**src/rtl/universal_shift_engine.sv**
```systemverilog
// Multi-mode shift register with a command handshake: load, clear, shifts and
// rotates by a programmable amount, moving up to STEP bits per clock.
module universal_shift_engine #(
   parameter  int W    = 8,
   parameter  int STEP = 1,
   localparam int AMW  = $clog2(W + 1)
) (
   input  logic           clk,
   input  logic           rst,
   input  logic           cmd_valid,
   output logic           cmd_ready,
   input  logic [2:0]     cmd_op,
   input  logic [AMW-1:0] cmd_amt,
   input  logic [W-1:0]   din,
   input  logic           si_left,
   input  logic           si_right,
   output logic [W-1:0]   q,
   output logic           so_left,
   output logic           so_right,
   output logic           busy,
   output logic           done
);

   typedef enum logic [2:0] {
      OP_LOAD  = 3'd0,
      OP_CLEAR = 3'd1,
      OP_SHL   = 3'd2,
      OP_SHR   = 3'd3,
      OP_ROL   = 3'd4,
      OP_ROR   = 3'd5,
      OP_ASR   = 3'd6,
      OP_NOP   = 3'd7
   } op_t;

   typedef enum logic {IDLE, SHIFT} state_t;

   localparam logic [AMW-1:0] STEP_A = AMW'(STEP);
   localparam logic [AMW-1:0] W_A    = AMW'(W);

   state_t         state, state_nxt;
   op_t            op_in, op_r;
   logic [AMW-1:0] rem, amt_eff, k;
   logic           fill_l, fill_r;
   logic           accept, is_shift, last_step;
   logic [W-1:0]   q_sh;
   logic           sol_sh, sor_sh;

   assign op_in     = op_t'(cmd_op);
   assign cmd_ready = (state == IDLE);
   assign busy      = (state == SHIFT);
   assign accept    = cmd_valid && cmd_ready;
   assign amt_eff   = (cmd_amt > W_A) ? W_A : cmd_amt;
   assign is_shift  = (op_in inside {OP_SHL, OP_SHR, OP_ROL, OP_ROR, OP_ASR});
   assign k         = (rem < STEP_A) ? rem : STEP_A;
   assign last_step = (rem <= STEP_A);

   // NOTE: sequential state uses non-blocking assignments so every register
   // samples the pre-edge values; blocking here would create order-dependent races.
   always_ff @(posedge clk) begin
      if (rst) state <= IDLE;
      else     state <= state_nxt;
   end

   // NOTE: every variable written in an always_comb gets a default first, so no
   // path through the block can leave it unassigned and infer a latch.
   always_comb begin
      state_nxt = state;
      case (state)
         IDLE:    if (accept && is_shift && (amt_eff != '0)) state_nxt = SHIFT;
         SHIFT:   if (last_step) state_nxt = IDLE;
         default: state_nxt = IDLE;
      endcase
   end

   // A k-bit step is built from k single-bit steps, which also yields the
   // last bit to leave on each side.
   always_comb begin
      q_sh   = q;
      sol_sh = so_left;
      sor_sh = so_right;
      for (int i = 0; i < STEP; i++) begin
         if (AMW'(i) < k) begin
            case (op_r)
               OP_SHL: begin
                  sol_sh = q_sh[W-1];
                  q_sh   = {q_sh[W-2:0], fill_r};
               end
               OP_ROL: begin
                  sol_sh = q_sh[W-1];
                  q_sh   = {q_sh[W-2:0], q_sh[W-1]};
               end
               OP_SHR: begin
                  sor_sh = q_sh[0];
                  q_sh   = {fill_l, q_sh[W-1:1]};
               end
               OP_ASR: begin
                  sor_sh = q_sh[0];
                  q_sh   = {q_sh[W-1], q_sh[W-1:1]};
               end
               OP_ROR: begin
                  sor_sh = q_sh[0];
                  q_sh   = {q_sh[0], q_sh[W-1:1]};
               end
               default: ;
            endcase
         end
      end
   end

   always_ff @(posedge clk) begin
      if (rst) begin
         q        <= '0;
         so_left  <= 1'b0;
         so_right <= 1'b0;
         done     <= 1'b0;
         rem      <= '0;
         op_r     <= OP_NOP;
         fill_l   <= 1'b0;
         fill_r   <= 1'b0;
      end else begin
         done <= 1'b0;
         if (state == IDLE) begin
            if (accept) begin
               case (op_in)
                  OP_LOAD:  q <= din;
                  OP_CLEAR: q <= '0;
                  default:  ;
               endcase
               op_r   <= op_in;
               rem    <= is_shift ? amt_eff : '0;
               fill_l <= si_left;
               fill_r <= si_right;
               // Zero-length commands finish on the accept edge itself.
               if (!(is_shift && (amt_eff != '0))) done <= 1'b1;
            end
         end else begin
            q        <= q_sh;
            so_left  <= sol_sh;
            so_right <= sor_sh;
            rem      <= rem - k;
            if (last_step) done <= 1'b1;
         end
      end
   end

endmodule
```
**config.mk**
```make
export PLATFORM = asap7
export DESIGN_NAME = universal_shift_engine
export DESIGN_NICKNAME = d
export VERILOG_FILES = /design/src/rtl/universal_shift_engine.sv
export SDC_FILE = /design/constraint.sdc
export NUM_CORES = 1
export LEC_CHECK = 0
export ABC_AREA = 0
export CORE_ASPECT_RATIO = 2
export CORE_UTILIZATION = 60
export CORNER = BC
export DETAILED_ROUTE_END_ITERATION = 6
export DONT_BUFFER_PORTS = 1
export PLACE_DENSITY = 0.78
export SETUP_SLACK_MARGIN = 15.0
export SLEW_MARGIN = 20
export SYNTH_ARGS = -nofsm -noshare
export SYNTH_HDL_FRONTEND = slang
export SYNTH_SLANG_ARGS = --single-unit
export TNS_END_PERCENT = 10
```
**constraint.sdc**
```tcl
# times in ps, capacitances in fF
create_clock -name clk -period 390 [get_ports clk]
set_clock_uncertainty 20 [all_clocks]
set_input_delay 19.5 -clock clk [delete_from_list [all_inputs] [get_ports clk]]
set_output_delay 19.5 -clock clk [all_outputs]
set_load 1 [all_outputs]
```
======== Word-level counts from Yosys, hierarchy flattened ========
Cells that the tools add are included.
storage, ports and cells
  flip-flop bits (word level) ............. 21
  logic and storage cells ................. 64
cells by class
  $add $sub $neg .......................... 1
  magnitude comparators ................... 4
  equal/unequal tests ..................... 15
  multiplexer cells ....................... 17
  bitwise gates (word level) .............. 1
  reductions and logical operators ........ 16
operator list
  cell                                                                               count
  8-bit case mux with 5 select lines                                                 1
  8-bit 2-to-1 mux                                                                   3
  4-bit 2-to-1 mux                                                                   5
  3-bit equality test (second input constant)                                        6
  8-bit case mux with 2 select lines                                                 1
  3-bit by 2-bit equality test with 1-bit output (second input constant)             4
  1-bit 2-to-1 mux                                                                   6
  6-bit by 1-bit != test with 1-bit output (second input constant)                   1
  3-bit AND reduction                                                                2
  5-bit by 1-bit != test with 1-bit output (second input constant)                   1
  5-bit AND reduction                                                                1
  5-bit nonzero test                                                                 1
  4-bit > comparator (second input constant)                                         1
  4-bit by 1-bit less-or-equal comparator with 1-bit output (second input constant)  1
  1-bit logical AND                                                                  4
  1-bit by 4-bit less-than comparator with 1-bit output (first input constant)       1
  4-bit by 1-bit less-than comparator with 1-bit output (second input constant)      1
  4-bit AND reduction                                                                1
  4-bit nonzero test                                                                 1
  4-bit subtractor                                                                   1
  3-bit by 1-bit equality test with 1-bit output (second input constant)             1
  3-bit zero test                                                                    1
  3-bit nonzero test                                                                 1
  3-bit OR reduction                                                                 1
  other kinds (7)                                                                    7

======== Depth between registers and ports, before layout ========
Gate-level depths: netlist of the first run.
  depth in word-level cells ............... 7
  gate-level depth with buffers ........... 7
  gate-level depth less buffers ........... 5

======== Worst setup path before layout of the first run ========
OpenSTA, ideal clock, no wires.
  path type ............................... register to register
  start ................................... reg op_r[2]
  end ..................................... reg q[2]
  library setup time ...................... 10.1 ps
  arrival ................................. 165.6 ps
  data required time ...................... 359.9 ps
  path slack .............................. 194.3 ps
  stages on the path, launching flop included .. 7
  cell sequence ........................... DFFHQNx1 BUFx8 NOR2x2 OR3x2 OAI22x1 OR4x1 OA211x2
on the way
  word-level cells in the longest chain between the ends .. 4
  elaborated cells between the ends (all ways) .. 10
  those cells by class .................... eq/ne: 6; mux: 3; reduce/logical: 1
RTL lines
  what                                                                                   RTL line  source
  from (decl)                                                                            41        op_t op_in, op_r;
  from (signal assigned)                                                                 129       op_r <= op_in;
  3-bit equality test or 3-bit by 2-bit equality test with 1-bit output (tied branches)  83        case (op_r)
  8-bit case mux with 5 select lines                                                     83
  8-bit 2-to-1 mux                                                                       82        if (AMW'(i) < k) begin
  8-bit 2-to-1 mux                                                                       122       if (state == IDLE) begin
  to (signal assigned)                                                                   125       OP_LOAD: q <= din;
  to (signal assigned)                                                                   137       q <= q_sh;
  to (decl)                                                                              17        output logic [W-1:0] q,
Parallel ways exist; a longest one is shown, timed or not. The select of a mux whose other input is x is not followed.
A chain may end at the register's enable or synchronous reset.

======== Worst setup path after layout of the first run ========
  start ................................... reg state, in the netlist busy
  end ..................................... reg q[0]
on the way
  word-level cells in the longest chain between the ends .. 4
  elaborated cells between the ends (all ways) .. 8
  those cells by class .................... eq/ne: 2; mux: 1; bitwise: 1; reduce/logical: 4
RTL lines
  what                           RTL line  source
  from (decl)                    40        state_t state, state_nxt;
  from (signal assigned)         61        else state <= state_nxt;
  1-bit NOT (no line)            -
  named net cmd_ready            11        output logic cmd_ready,
  1-bit logical AND              51        assign accept = cmd_valid && cmd_ready;
  2-bit nonzero test (no line)   -
  4-bit AND reduction (no line)  -
The timed path passes the listed nets, and every way through them passes these cells.

==> results of run 1 <==
[worst paths after layout]
kind	from	endpoint	slack, ps	cells past startpoint
worst min-delay path	cmd_amt[2]	done	1	4
worst max-delay path	busy	q[0]	136	8
worst max register to register	busy	q[0]	136	8
worst min register to register	q[4]	q[4]	34	1
[worst reg2reg max path: cells and delay by family (launching register included)]
kind / cells / stage delay (ps)
and+or+nand+nor: 3 / 62
DFF: 1 / 60
AOI/OAI and AO/OA: 2 / 32
buffers and inverters: 3 / 76
[kinds of logic after synthesis]
kind of cell	share of synthesized area, %
buffers and inverters	10.4
AOI/OAI and AO/OA	27.9
DFF	27.4
xor gates and xnor gates	2.15
and+or+nand+nor	32.2
[power by group]
| group | internal [uW] | leakage [uW] | total (uW) | switching, uW |
|---|---|---|---|---|
| registers | 89.6 | 0.00333 | 102 | 12.9 |
| clock network | 13.8 | 0.000174 | 39.4 | 25.6 |
| logic | 33.6 | 0.0128 | 64.9 | 31.3 |
[per-layer routing]
layer	track usage, %	wire, um	share of wire (%)	vias to the layer above
M1	-	-	-	734
M4	2.88	41	8.0	27
M5	3.24	23	4.5	0
M6	0	0	0	0
M3	23.1	298	58	97
M7	0	0	0	-
M2	14.6	147	29	995
[synth_stat cells, types with 4 or more instances]
master / number / share of area, %
OAI21x1: 5 / 2.6
AND4x1: 7 / 3.2
OR3x2: 4 / 1.8
INVx1: 20 / 3.9
AOI21x1: 4 / 2.1
OA21x2: 6 / 2.7
OR4x1: 7 / 3.2
NAND2x1: 18 / 7.0
AND3x1: 10 / 3.9
OR2x2: 5 / 2.0
DFFHQNx1: 21 / 27
BUFx2: 5 / 1.6
NOR2x1: 6 / 2.3
AO21x1: 12 / 4.7
OA211x2: 10 / 5.2
AND2x2: 6 / 2.3
AOI211x1: 4 / 3.1
OR3x1: 10 / 3.9
[cell type report]
| class | instances | area (um^2) |
|---|---|---|
| multi-input combinational | 132 | 13.9 |
| fill | 210 | 9.51 |
| sequential | 21 | 6.12 |
| timing repair buffer | 42 | 3.09 |
| tap | 62 | 1.81 |
| inverter | 22 | 0.991 |
| clock buffer | 4 | 0.292 |
[repair_timing]
item / CTS / global route
hold endpoints to repair: 15 / 0
hold buffers: 40 / 0
setup endpoints to repair: 0 / 0
[registers in the layout, indices dropped and copies added, names as in the netlist]
name / cells
busy: 1
q: 8
done: 1
so_left: 1
rem: 4
fill_l: 1
op_r: 3
fill_r: 1
so_right: 1
[through the flow]
| stage | setup slack, ps | hold WS (ps) |
|---|---|---|
| finish | 136 | 0.994 |
| global route | 132 | 1.52 |
| CTS | 141 | 0.897 |
| detailed placement | 143 | -4.60 |
| global placement | 149 | -4.71 |
| floorplan | 194 | 7.36 |
==> metrics.txt, run 1 <==
commonest cells after routing, fill and taps aside BUFx2, DFFHQNx1, INVx1; die width around 6.3 um; Ports 33; fraction of layout instances using a drive strength above 1 40.3%; Ant. Diodes 0; Synth Warn # 1; most used cell, CP BUFx3; Seq/Total Area, Yosys a little over a quarter; GRT Total Usage 9.23%; port buffer count 0; RSZ-0062 raised after global routing false; 1st-pass router iterations 3; fin. max-slew vios 0; Leak roughly 0.016 uW; largest net degree at the start of global routing 18; Top FF cell, synth DFFHQNx1; syn_nets a little over 200; die area 67.1 um^2; H-tree levels 1; slowest CP cell DFFHQNx1; synthesis-to-finish area growth 17.2%; Max Fclk 3940 MHz; global route total overflow 0; CP delay by family, top buffers and inverters; most common cell after layout, fill and taps aside BUFx2; Starting DRT DRC Count 51; buffers and inverters on the worst path 3; crit-path cells BUFx3 > NAND2x1 > BUFx3 > OAI22x1 > AND2x2 > AND4x1 > AOI211x1 > BUFx2; Clock Latency Late Sink between 30 and 40 ps; Initial Utilization 62.6%; core area about 36 um^2; PwrDens between 7000 and 8000 nW/um^2; Final min period roughly 250 ps; Placed Area about 23 um^2; DP HPWL around 370 um; DRC errors left 0; Slew headroom around 68%; row cnt 31; Setup crit start kind flip-flop; Placed Instances ~240; CTS tree done; ANT nets after route 0; Pwr Total between 200 and 250 uW; register bit count reported by yosys 21; DR vias/cell 6.55; clock-pin slew on the worst setup and hold paths between 20 and 30 ps; Post-Syn Instances ~190; worst min path class in -> reg; CP Data Required Time around 400 ps; Die H approximately 11 um; CP max FO 16; final net count 242; Final period util 65.0%; CP max stage delay 60 ps; status finished clean; Finished Cell Area 26.2 um^2; mean post-synth cell area approximately 0.12 um^2; vias in the first global route 1859; Post-Route Setup TNS 0 ps; GPL Wtd Cong 0.589; max-cap viol count 0; vias between 1.5k and 2k; drt wl/cell about 1.8 um; final core utilization 73.4%; maximum VDD drop about 2.3 mV; Slew @ Worst Pin just over 100 ps; Root Buffer BUFx2; # resized after CTS 0; critical path class reg -> reg; Total Wirelength 511 um; Synth Cell Area ~22 um^2; endpoints failing hold 0; postcts setup bufs 0; Cell variety after synth 38; signal arrival time at the worst endpoint between 200 and 300 ps; fin cells between 200 and 300; clock sink count 21; CP endpoint kind flip-flop; post-synthesis async set-or-reset flop share 0%; global-route wire length before repair between 700 and 800 um; Max Buffers Root-to-Sink 2; setup violators final 0; CTS Buf Count 3
No activity file was read; power rests on OpenSTA's default activity.
==> run 2, diff against run 1 <==
- ABC_AREA: 0 -> 1
- clock period: 390 -> 250 ps (I/O delays scaled with it)
==> run 2 against run 1 <==
  * Worst setup slack got worse by 110 ps
  * Utilization grew 4.8 points
  * Maximum frequency grew 14%
  * Critical path type unchanged
  * Cell area up 14%
  * Non-clock buffer count is 19 higher
  * Register-to-register slack got worse by 110 ps
  * Combinational power rose by 110%
  * Count of clock-buffer cells in the layout unchanged
  * Worst hold slack improved by 2.2 ps
  * Largest cell class unchanged
  * Sequential power increased by 46%
  * Clock power is 59% higher
  * Synthesized area up 7.3%
==> metrics.txt, run 2 <==
vias 1834 (was 1853); Seq/Total Area, Yosys 25.5% (was 27.4%); die area 70.8 um^2 (was 67.1 um^2); register bit count reported by yosys 21 (unchanged); global route total overflow 0 (unchanged); Ant. Diodes 0 (unchanged); Clock Latency Late Sink 36 ps (was 35 ps); slowest CP cell DFFHQNx1 (unchanged); syn_nets 207 (unchanged); Slew @ Worst Pin 117 ps (was 103 ps); max-cap viol count 0 (unchanged); most common cell in the netlist NAND3x1 (was DFFHQNx1); Synth Cell Area 24.0 um^2 (was 22.4 um^2); Highest Signal Layer M5 (unchanged); row cnt 32 (was 31); Fillers 173 (was 210); Initial Utilization 62.7% (was 62.6%); mean post-synth cell area 0.128 um^2 (was 0.120 um^2); critical path class reg -> reg (unchanged); signal arrival time at the worst endpoint 230 ps (was 265 ps); worst hold start din[6] (was cmd_amt[2]); CTS Buf Count 3 (unchanged); GPL Wtd Cong 0.554 (was 0.589); final net count 267 (was 242); H-tree levels 1 (unchanged); synthesis-to-finish area growth 24.7% (was 17.2%); Slew headroom 63.3% (was 67.9%); DR vias/cell 5.92 (was 6.55); 1st-pass router iterations 6 (was 3); global-route wire length before repair 801 um (was 798 um); maximum VDD drop 3.64 mV (was 2.34 mV); worst min path class in -> reg (unchanged); max reg flops 8 (unchanged); clock-pin slew on the worst setup and hold paths 28 ps (about the same); core area 38.3 um^2 (was 35.7 um^2); setup violators final 0 (unchanged); Final period util 89.0% (was 65.0%); DR WL M4 36 um (was 41 um); ANT nets after route 0 (unchanged); post-synthesis async set-or-reset flop share 0% (unchanged); Synth area leaders DFFHQNx1, NAND3x1, AOI21x1, OAI21x1, NOR2x1 (was DFFHQNx1, NAND2x1, OA211x2, AO21x1, AND3x1); clock sink count 21 (unchanged); critical path depth 6 (was 8); vias in the first global route 1840 (was 1859); cell taking the most area after synthesis DFFHQNx1 (unchanged); postcts setup bufs 0 (unchanged); Synth Warn # 1 (unchanged); CP max stage delay 66 ps (was 60 ps); Post-Syn Instances 187 (unchanged); DP HPWL 352 um (was 373 um); Post-Route Setup TNS 0 ps (unchanged); Finished Cell Area 29.9 um^2 (was 26.2 um^2); most common cell after layout, fill and taps aside BUFx2 (unchanged); GRT Total Usage 8.67% (was 9.23%); Leak 0.0179 uW (was 0.0163 uW); M3 wire length 286 um (was 298 um); die width 6.47 um (was 6.32 um); CP delay by family, top simple AND/OR/NAND/NOR gates (was buffers and inverters); Root Buffer BUFx2 (unchanged); CP Data Required Time 258 ps (was 401 ps); hold path depth 6 (was 4); fin. max-slew vios 0 (unchanged); DRC errors left 0 (unchanged); CP max FO 10 (was 16); Cell variety after synth 28 (was 38); RSZ-0062 raised after global routing false (unchanged); R2R Path Start busy (unchanged); CTS tree done (unchanged); Setup crit start kind flip-flop (unchanged); M2 Routed Length 138 um (was 147 um); status finished clean (unchanged); Largest regs q: 8 flops, rem: 4 flops, op_r: 3 flops (unchanged); Top FF cell, synth DFFHQNx1 (unchanged); CP endpoint kind flip-flop (unchanged); R2R depth 6 (was 8); worst setup path start busy (unchanged); largest net degree at the start of global routing 14 (was 18); PwrDens 11600 nW/um^2 (was 7890 nW/um^2); Starting DRT DRC Count 40 (was 51); drt wl/cell 1.57 um (was 1.81 um); crit-path cells AND2x2 > NAND2x1 > NAND2x2 > AND2x4 > OAI21x1 > NOR2x2 (was BUFx3 > NAND2x1 > BUFx3 > OAI22x1 > AND2x2 > AND4x1 > AOI211x1 > BUFx2); commonest cells after routing, fill and taps aside BUFx2, NAND3x1, DFFHQNx1 (was BUFx2, DFFHQNx1, INVx1); Placed Area 25.5 um^2 (was 23.0 um^2); R2R Setup Slk 28 ps (was 136 ps); buffers and inverters on the worst path 0 (was 3); endpoints failing hold 0 (unchanged); Endpoint, Worst Hold q[6] (was done); Die H 10.9 um (was 10.6 um); Synth top cells by count NAND3x1, DFFHQNx1, AOI21x1, OAI21x1, NOR2x1 (was DFFHQNx1, INVx1, NAND2x1); Ports 33 (unchanged); port buffer count 0 (unchanged); fraction of layout instances using a drive strength above 1 40.7% (was 40.3%); Max Fclk 4500 MHz (was 3940 MHz); Max Buffers Root-to-Sink 2 (unchanged); FF-to-FF End q[1] (was q[0]); largest reg by FF count q (unchanged); Yosys top cell area share 25.5% (was 27.4%); Final min period 222 ps (was 254 ps); Total Wirelength 487 um (was 511 um)
## run 2: cell types whose count changed in the layout (fill, tap and decap cells not counted), sizes merged, moves of 8 or more
cell,previous run,this run
AOI21,4,19
BUF,46,65
NAND3,0,24
NOR2,7,23
OA211,10,1
OAI21,5,19
OR3,15,2
OR4,8,0
## run 2: layout make-up
cell class,count,area [um^2],area share [%]
clock buffers,4,0.292,0.975
flip-flops and latches,21,6.12,20.5
inverters,26,1.40,4.68
well taps,64,1.87,6.24
multi-input cells,134,15.7,52.6
repair buffers,61,4.51,15.1
## run 2: worst register-to-register path: stages, from the launching register on
cell and delay (ps):
DFFHQNx1 66, AND2x2 35, NAND2x1 19, NAND2x2 28, AND2x4 25, OAI21x1 12
NOR2x2 10
## run 2: metal layers
metal,track usage (%),vias up
M1,-,741
M5,3.65,0
M4,2.50,22
M6,0,0
M7,0,-
M2,13.7,977
M3,21.3,94
## run 2: where the power goes
| part | leakage (uW) | internal [uW] | switching [uW] |
|---|---|---|---|
| Clock | 0.000174 | 21.5 | 41.2 |
| Sequential | 0.00334 | 139 | 9.96 |
| Combinational | 0.0144 | 53.6 | 80.4 |
## run 2: repair_timing
item	4_1_cts	5_1_grt
setup endpoints to repair	0	0
hold endpoints to repair	21	0
hold buffers	57	0
resized for setup	0	0
## run 2: metrics by stage
| stage | setup WS [ps] | power [uW] | utilization, % | hold slack [ps] | cells |
|---|---|---|---|---|---|
| after CTS | 29.1 | 345 | 78.2 | 2.85 | 310 |
| after floorplan | 49.0 | 254 | - | -2.84 | 187 |
| after detailed placement | 27.2 | 261 | 66.6 | -11.6 | 249 |
| after global placement | 29.3 | 259 | 66.6 | -11.6 | 249 |
| final | 27.6 | 346 | 78.2 | 3.18 | 310 |
| after global routing | 22.4 | 354 | 78.2 | 3.51 | 310 |
## run 2: cell families (layout without fill, tap and decap cells)
logic type	Yosys count	in the layout	share of synthesized area, %
xor+xnor	1	1	0.729
compound gates	58	58	26.9
flops	21	21	25.5
simple gates	75	75	38.0
buf+inv	32	91	8.88
## run 2: worst max path at each step
| stage | endpoint | slack (ps) |
|---|---|---|
| after floorplan | q[0] | 49 |
| after global placement | q[6] | 29 |
| after detailed placement | q[1] | 27 |
| after CTS | q[1] | 29 |
| after global routing | q[1] | 22 |
| final | q[1] | 28 |
==> run 3, diff against run 2 <==
- MAX_ROUTING_LAYER: default -> M5
- PLACE_DENSITY: 0.78 -> 0.79
==> run 3 against run 2 <==
  * Worst setup slack got worse by 3.3 ps
  * Worst hold slack got worse by 0.87 ps
  * Sequential power about the same
  * Global-route usage increased by 4.0 points
  * Maximum frequency decreased by 1.5%
  * Sequential cell count unchanged
  * Via count increased by 3.1%
  * Non-clock buffer count increased by 2
  * Cell count increased by 0.65%
  * Highest routed layer unchanged
==> metrics.txt, run 3 (synthesis results as in run 2) <==
hold path depth 6 (unchanged); Max Fclk 4430 MHz (was 4500 MHz); endpoints failing hold 0 (unchanged); max reg flops 8 (unchanged); largest net degree at the start of global routing 14 (unchanged); net switching power 134 uW (was 132 uW); Fillers 169 (was 173); clock-pin slew on the worst setup and hold paths 29 ps (was 28 ps); synthesis-to-finish area growth 25.4% (was 24.7%); Endpoint, Worst Hold q[6] (unchanged); Final min period 226 ps (was 222 ps); largest reg by FF count q (unchanged); CTS Buf Count 3 (unchanged); worst hold start din[6] (unchanged); R2R depth 7 (was 6); Internal 215 uW (was 214 uW); clock sink count 21 (unchanged); Final period util 90.3% (was 89.0%); Slew @ Worst Pin 116 ps (was 117 ps); DP HPWL 372 um (was 352 um); Comb pwr share 39.1% (was 38.8%); PwrDens 11600 nW/um^2 (about the same); Root Buffer BUFx2 (unchanged); maximum VDD drop 3.50 mV (was 3.64 mV); Ports 33 (unchanged); vias in the first global route 2005 (was 1840); Total Wirelength 541 um (was 487 um); Slew headroom 63.8% (was 63.3%); global-route wire length before repair 890 um (was 801 um); max-cap viol count 0 (unchanged); FF-to-FF End q[7] (was q[1]); vias 1891 (was 1834); core area 38.3 um^2 (unchanged); Setup crit start kind flip-flop (unchanged); ANT nets after route 0 (unchanged); drt wl/cell 1.73 um (was 1.57 um); die width 6.47 um (unchanged); setup violators final 0 (unchanged); 1st-pass router iterations 2 (was 6); Max Buffers Root-to-Sink 2 (unchanged); R2R Path Start op_r[2] (was busy); Leak 0.0181 uW (was 0.0179 uW); R2R Setup Slk 24 ps (was 28 ps); H-tree levels 1 (unchanged); fin. max-slew vios 0 (unchanged); status finished clean (unchanged); fraction of layout instances using a drive strength above 1 41.1% (was 40.7%); signal arrival time at the worst endpoint 235 ps (was 230 ps); share of power burned in the clock network 18.1% (about the same); Die H 10.9 um (unchanged); DR vias/cell 6.06 (was 5.92); Starting DRT DRC Count 35 (was 40); Ant. Diodes 0 (unchanged); Post-Route Setup TNS 0 ps (unchanged); most common cell after layout, fill and taps aside BUFx2 (unchanged); final net count 269 (was 267); CTS tree done (unchanged); CP Data Required Time 260 ps (was 258 ps); GPL Wtd Cong 0.605 (was 0.554); GRT Total Usage 12.7% (was 8.67%); Clock Latency Late Sink 36 ps (about the same); Flop pwr share 42.7% (was 43.1%); critical path class reg -> reg (unchanged); # resized after CTS 0 (unchanged); Initial Utilization 62.7% (unchanged); die area 70.8 um^2 (unchanged); port buffer count 0 (unchanged); commonest cells after routing, fill and taps aside BUFx2, NAND3x1, DFFHQNx1 (unchanged); Pwr Total 349 uW (was 346 uW); RSZ-0062 raised after global routing false (unchanged); global route total overflow 0 (unchanged); worst min path class in -> reg (unchanged); Largest regs q: 8 flops, rem: 4 flops, op_r: 3 flops (unchanged); row cnt 32 (unchanged); CP max FO 9 (was 10); CP endpoint kind flip-flop (unchanged); DRC errors left 0 (unchanged); Sw Share 38.3% (was 38.1%)
[run 3: critical path, cell delays in order, from the launching register on]
cell and delay, ps:
DFFHQNx1 59, INVx2 21, NOR3x1 12, NOR2x1 41, AND3x1 30, OAI21x1 9
AOI21x1 10, BUFx2 15
[run 3: per-stage QoR]
stage | area, um^2 | instances | util (%) | hold slack, ps | setup WS, ps
after global placement | 25.6 | 250 | 66.8 | -11.7 | 38.3
final | 30.1 | 312 | 78.6 | 2.31 | 24.3
after CTS | 30.1 | 312 | 78.6 | 2.21 | 28.3
after floorplan | 24.0 | 187 | - | -2.84 | 49.0
after global routing | 30.1 | 312 | 78.6 | 3.10 | 16.8
after detailed placement | 25.6 | 250 | 66.8 | -11.6 | 35.6
[run 3: power groups by stage]
stage | sequential, uW | clock (uW) | combinational [uW]
after floorplan | 151 | 0 | 103
after global placement | 154 | 0 | 106
after detailed placement | 154 | 0 | 108
after CTS | 149 | 62.9 | 134
after global routing | 150 | 65.1 | 141
final | 149 | 63.1 | 137
[run 3: how the worst max path moves through the flow]
stage             from  endpoint  cells past startpoint
3_3_place_gp   op_r[2]  so_right                      6
5_1_grt        op_r[2]      q[7]                      7
2_1_floorplan  op_r[2]      q[0]                      7
4_1_cts        op_r[2]      q[7]                      7
3_5_place_dp   op_r[2]  so_right                      6
6_report       op_r[2]      q[7]                      7
[run 3: layout make-up]
| class | instances | area (um^2) | area share, % |
|---|---|---|---|
| tap | 64 | 1.87 | 6.20 |
| sequential | 21 | 6.12 | 20.4 |
| multi-input combinational | 134 | 15.7 | 52.3 |
| inverter | 26 | 1.40 | 4.65 |
| timing repair buffer | 63 | 4.67 | 15.5 |
| clock buffer | 4 | 0.292 | 0.969 |
[run 3: timing repair]
item / 4_1_cts / 5_1_grt
hold buffers: 58 / 0
endpoints found under the hold margin: 20 / 0
setup buffers: 0 / 0
[run 3: routing by layer]
metal	routed length (um)	part of all wire [%]	track usage [%]	vias up
M1	-	-	-	744
M2	152	28	15.2	1005
M3	327	60	24.9	112
M4	34	6.3	2.26	30
M5	25	4.6	3.65	0
M6	0	0	-	0
M7	0	0	-	-
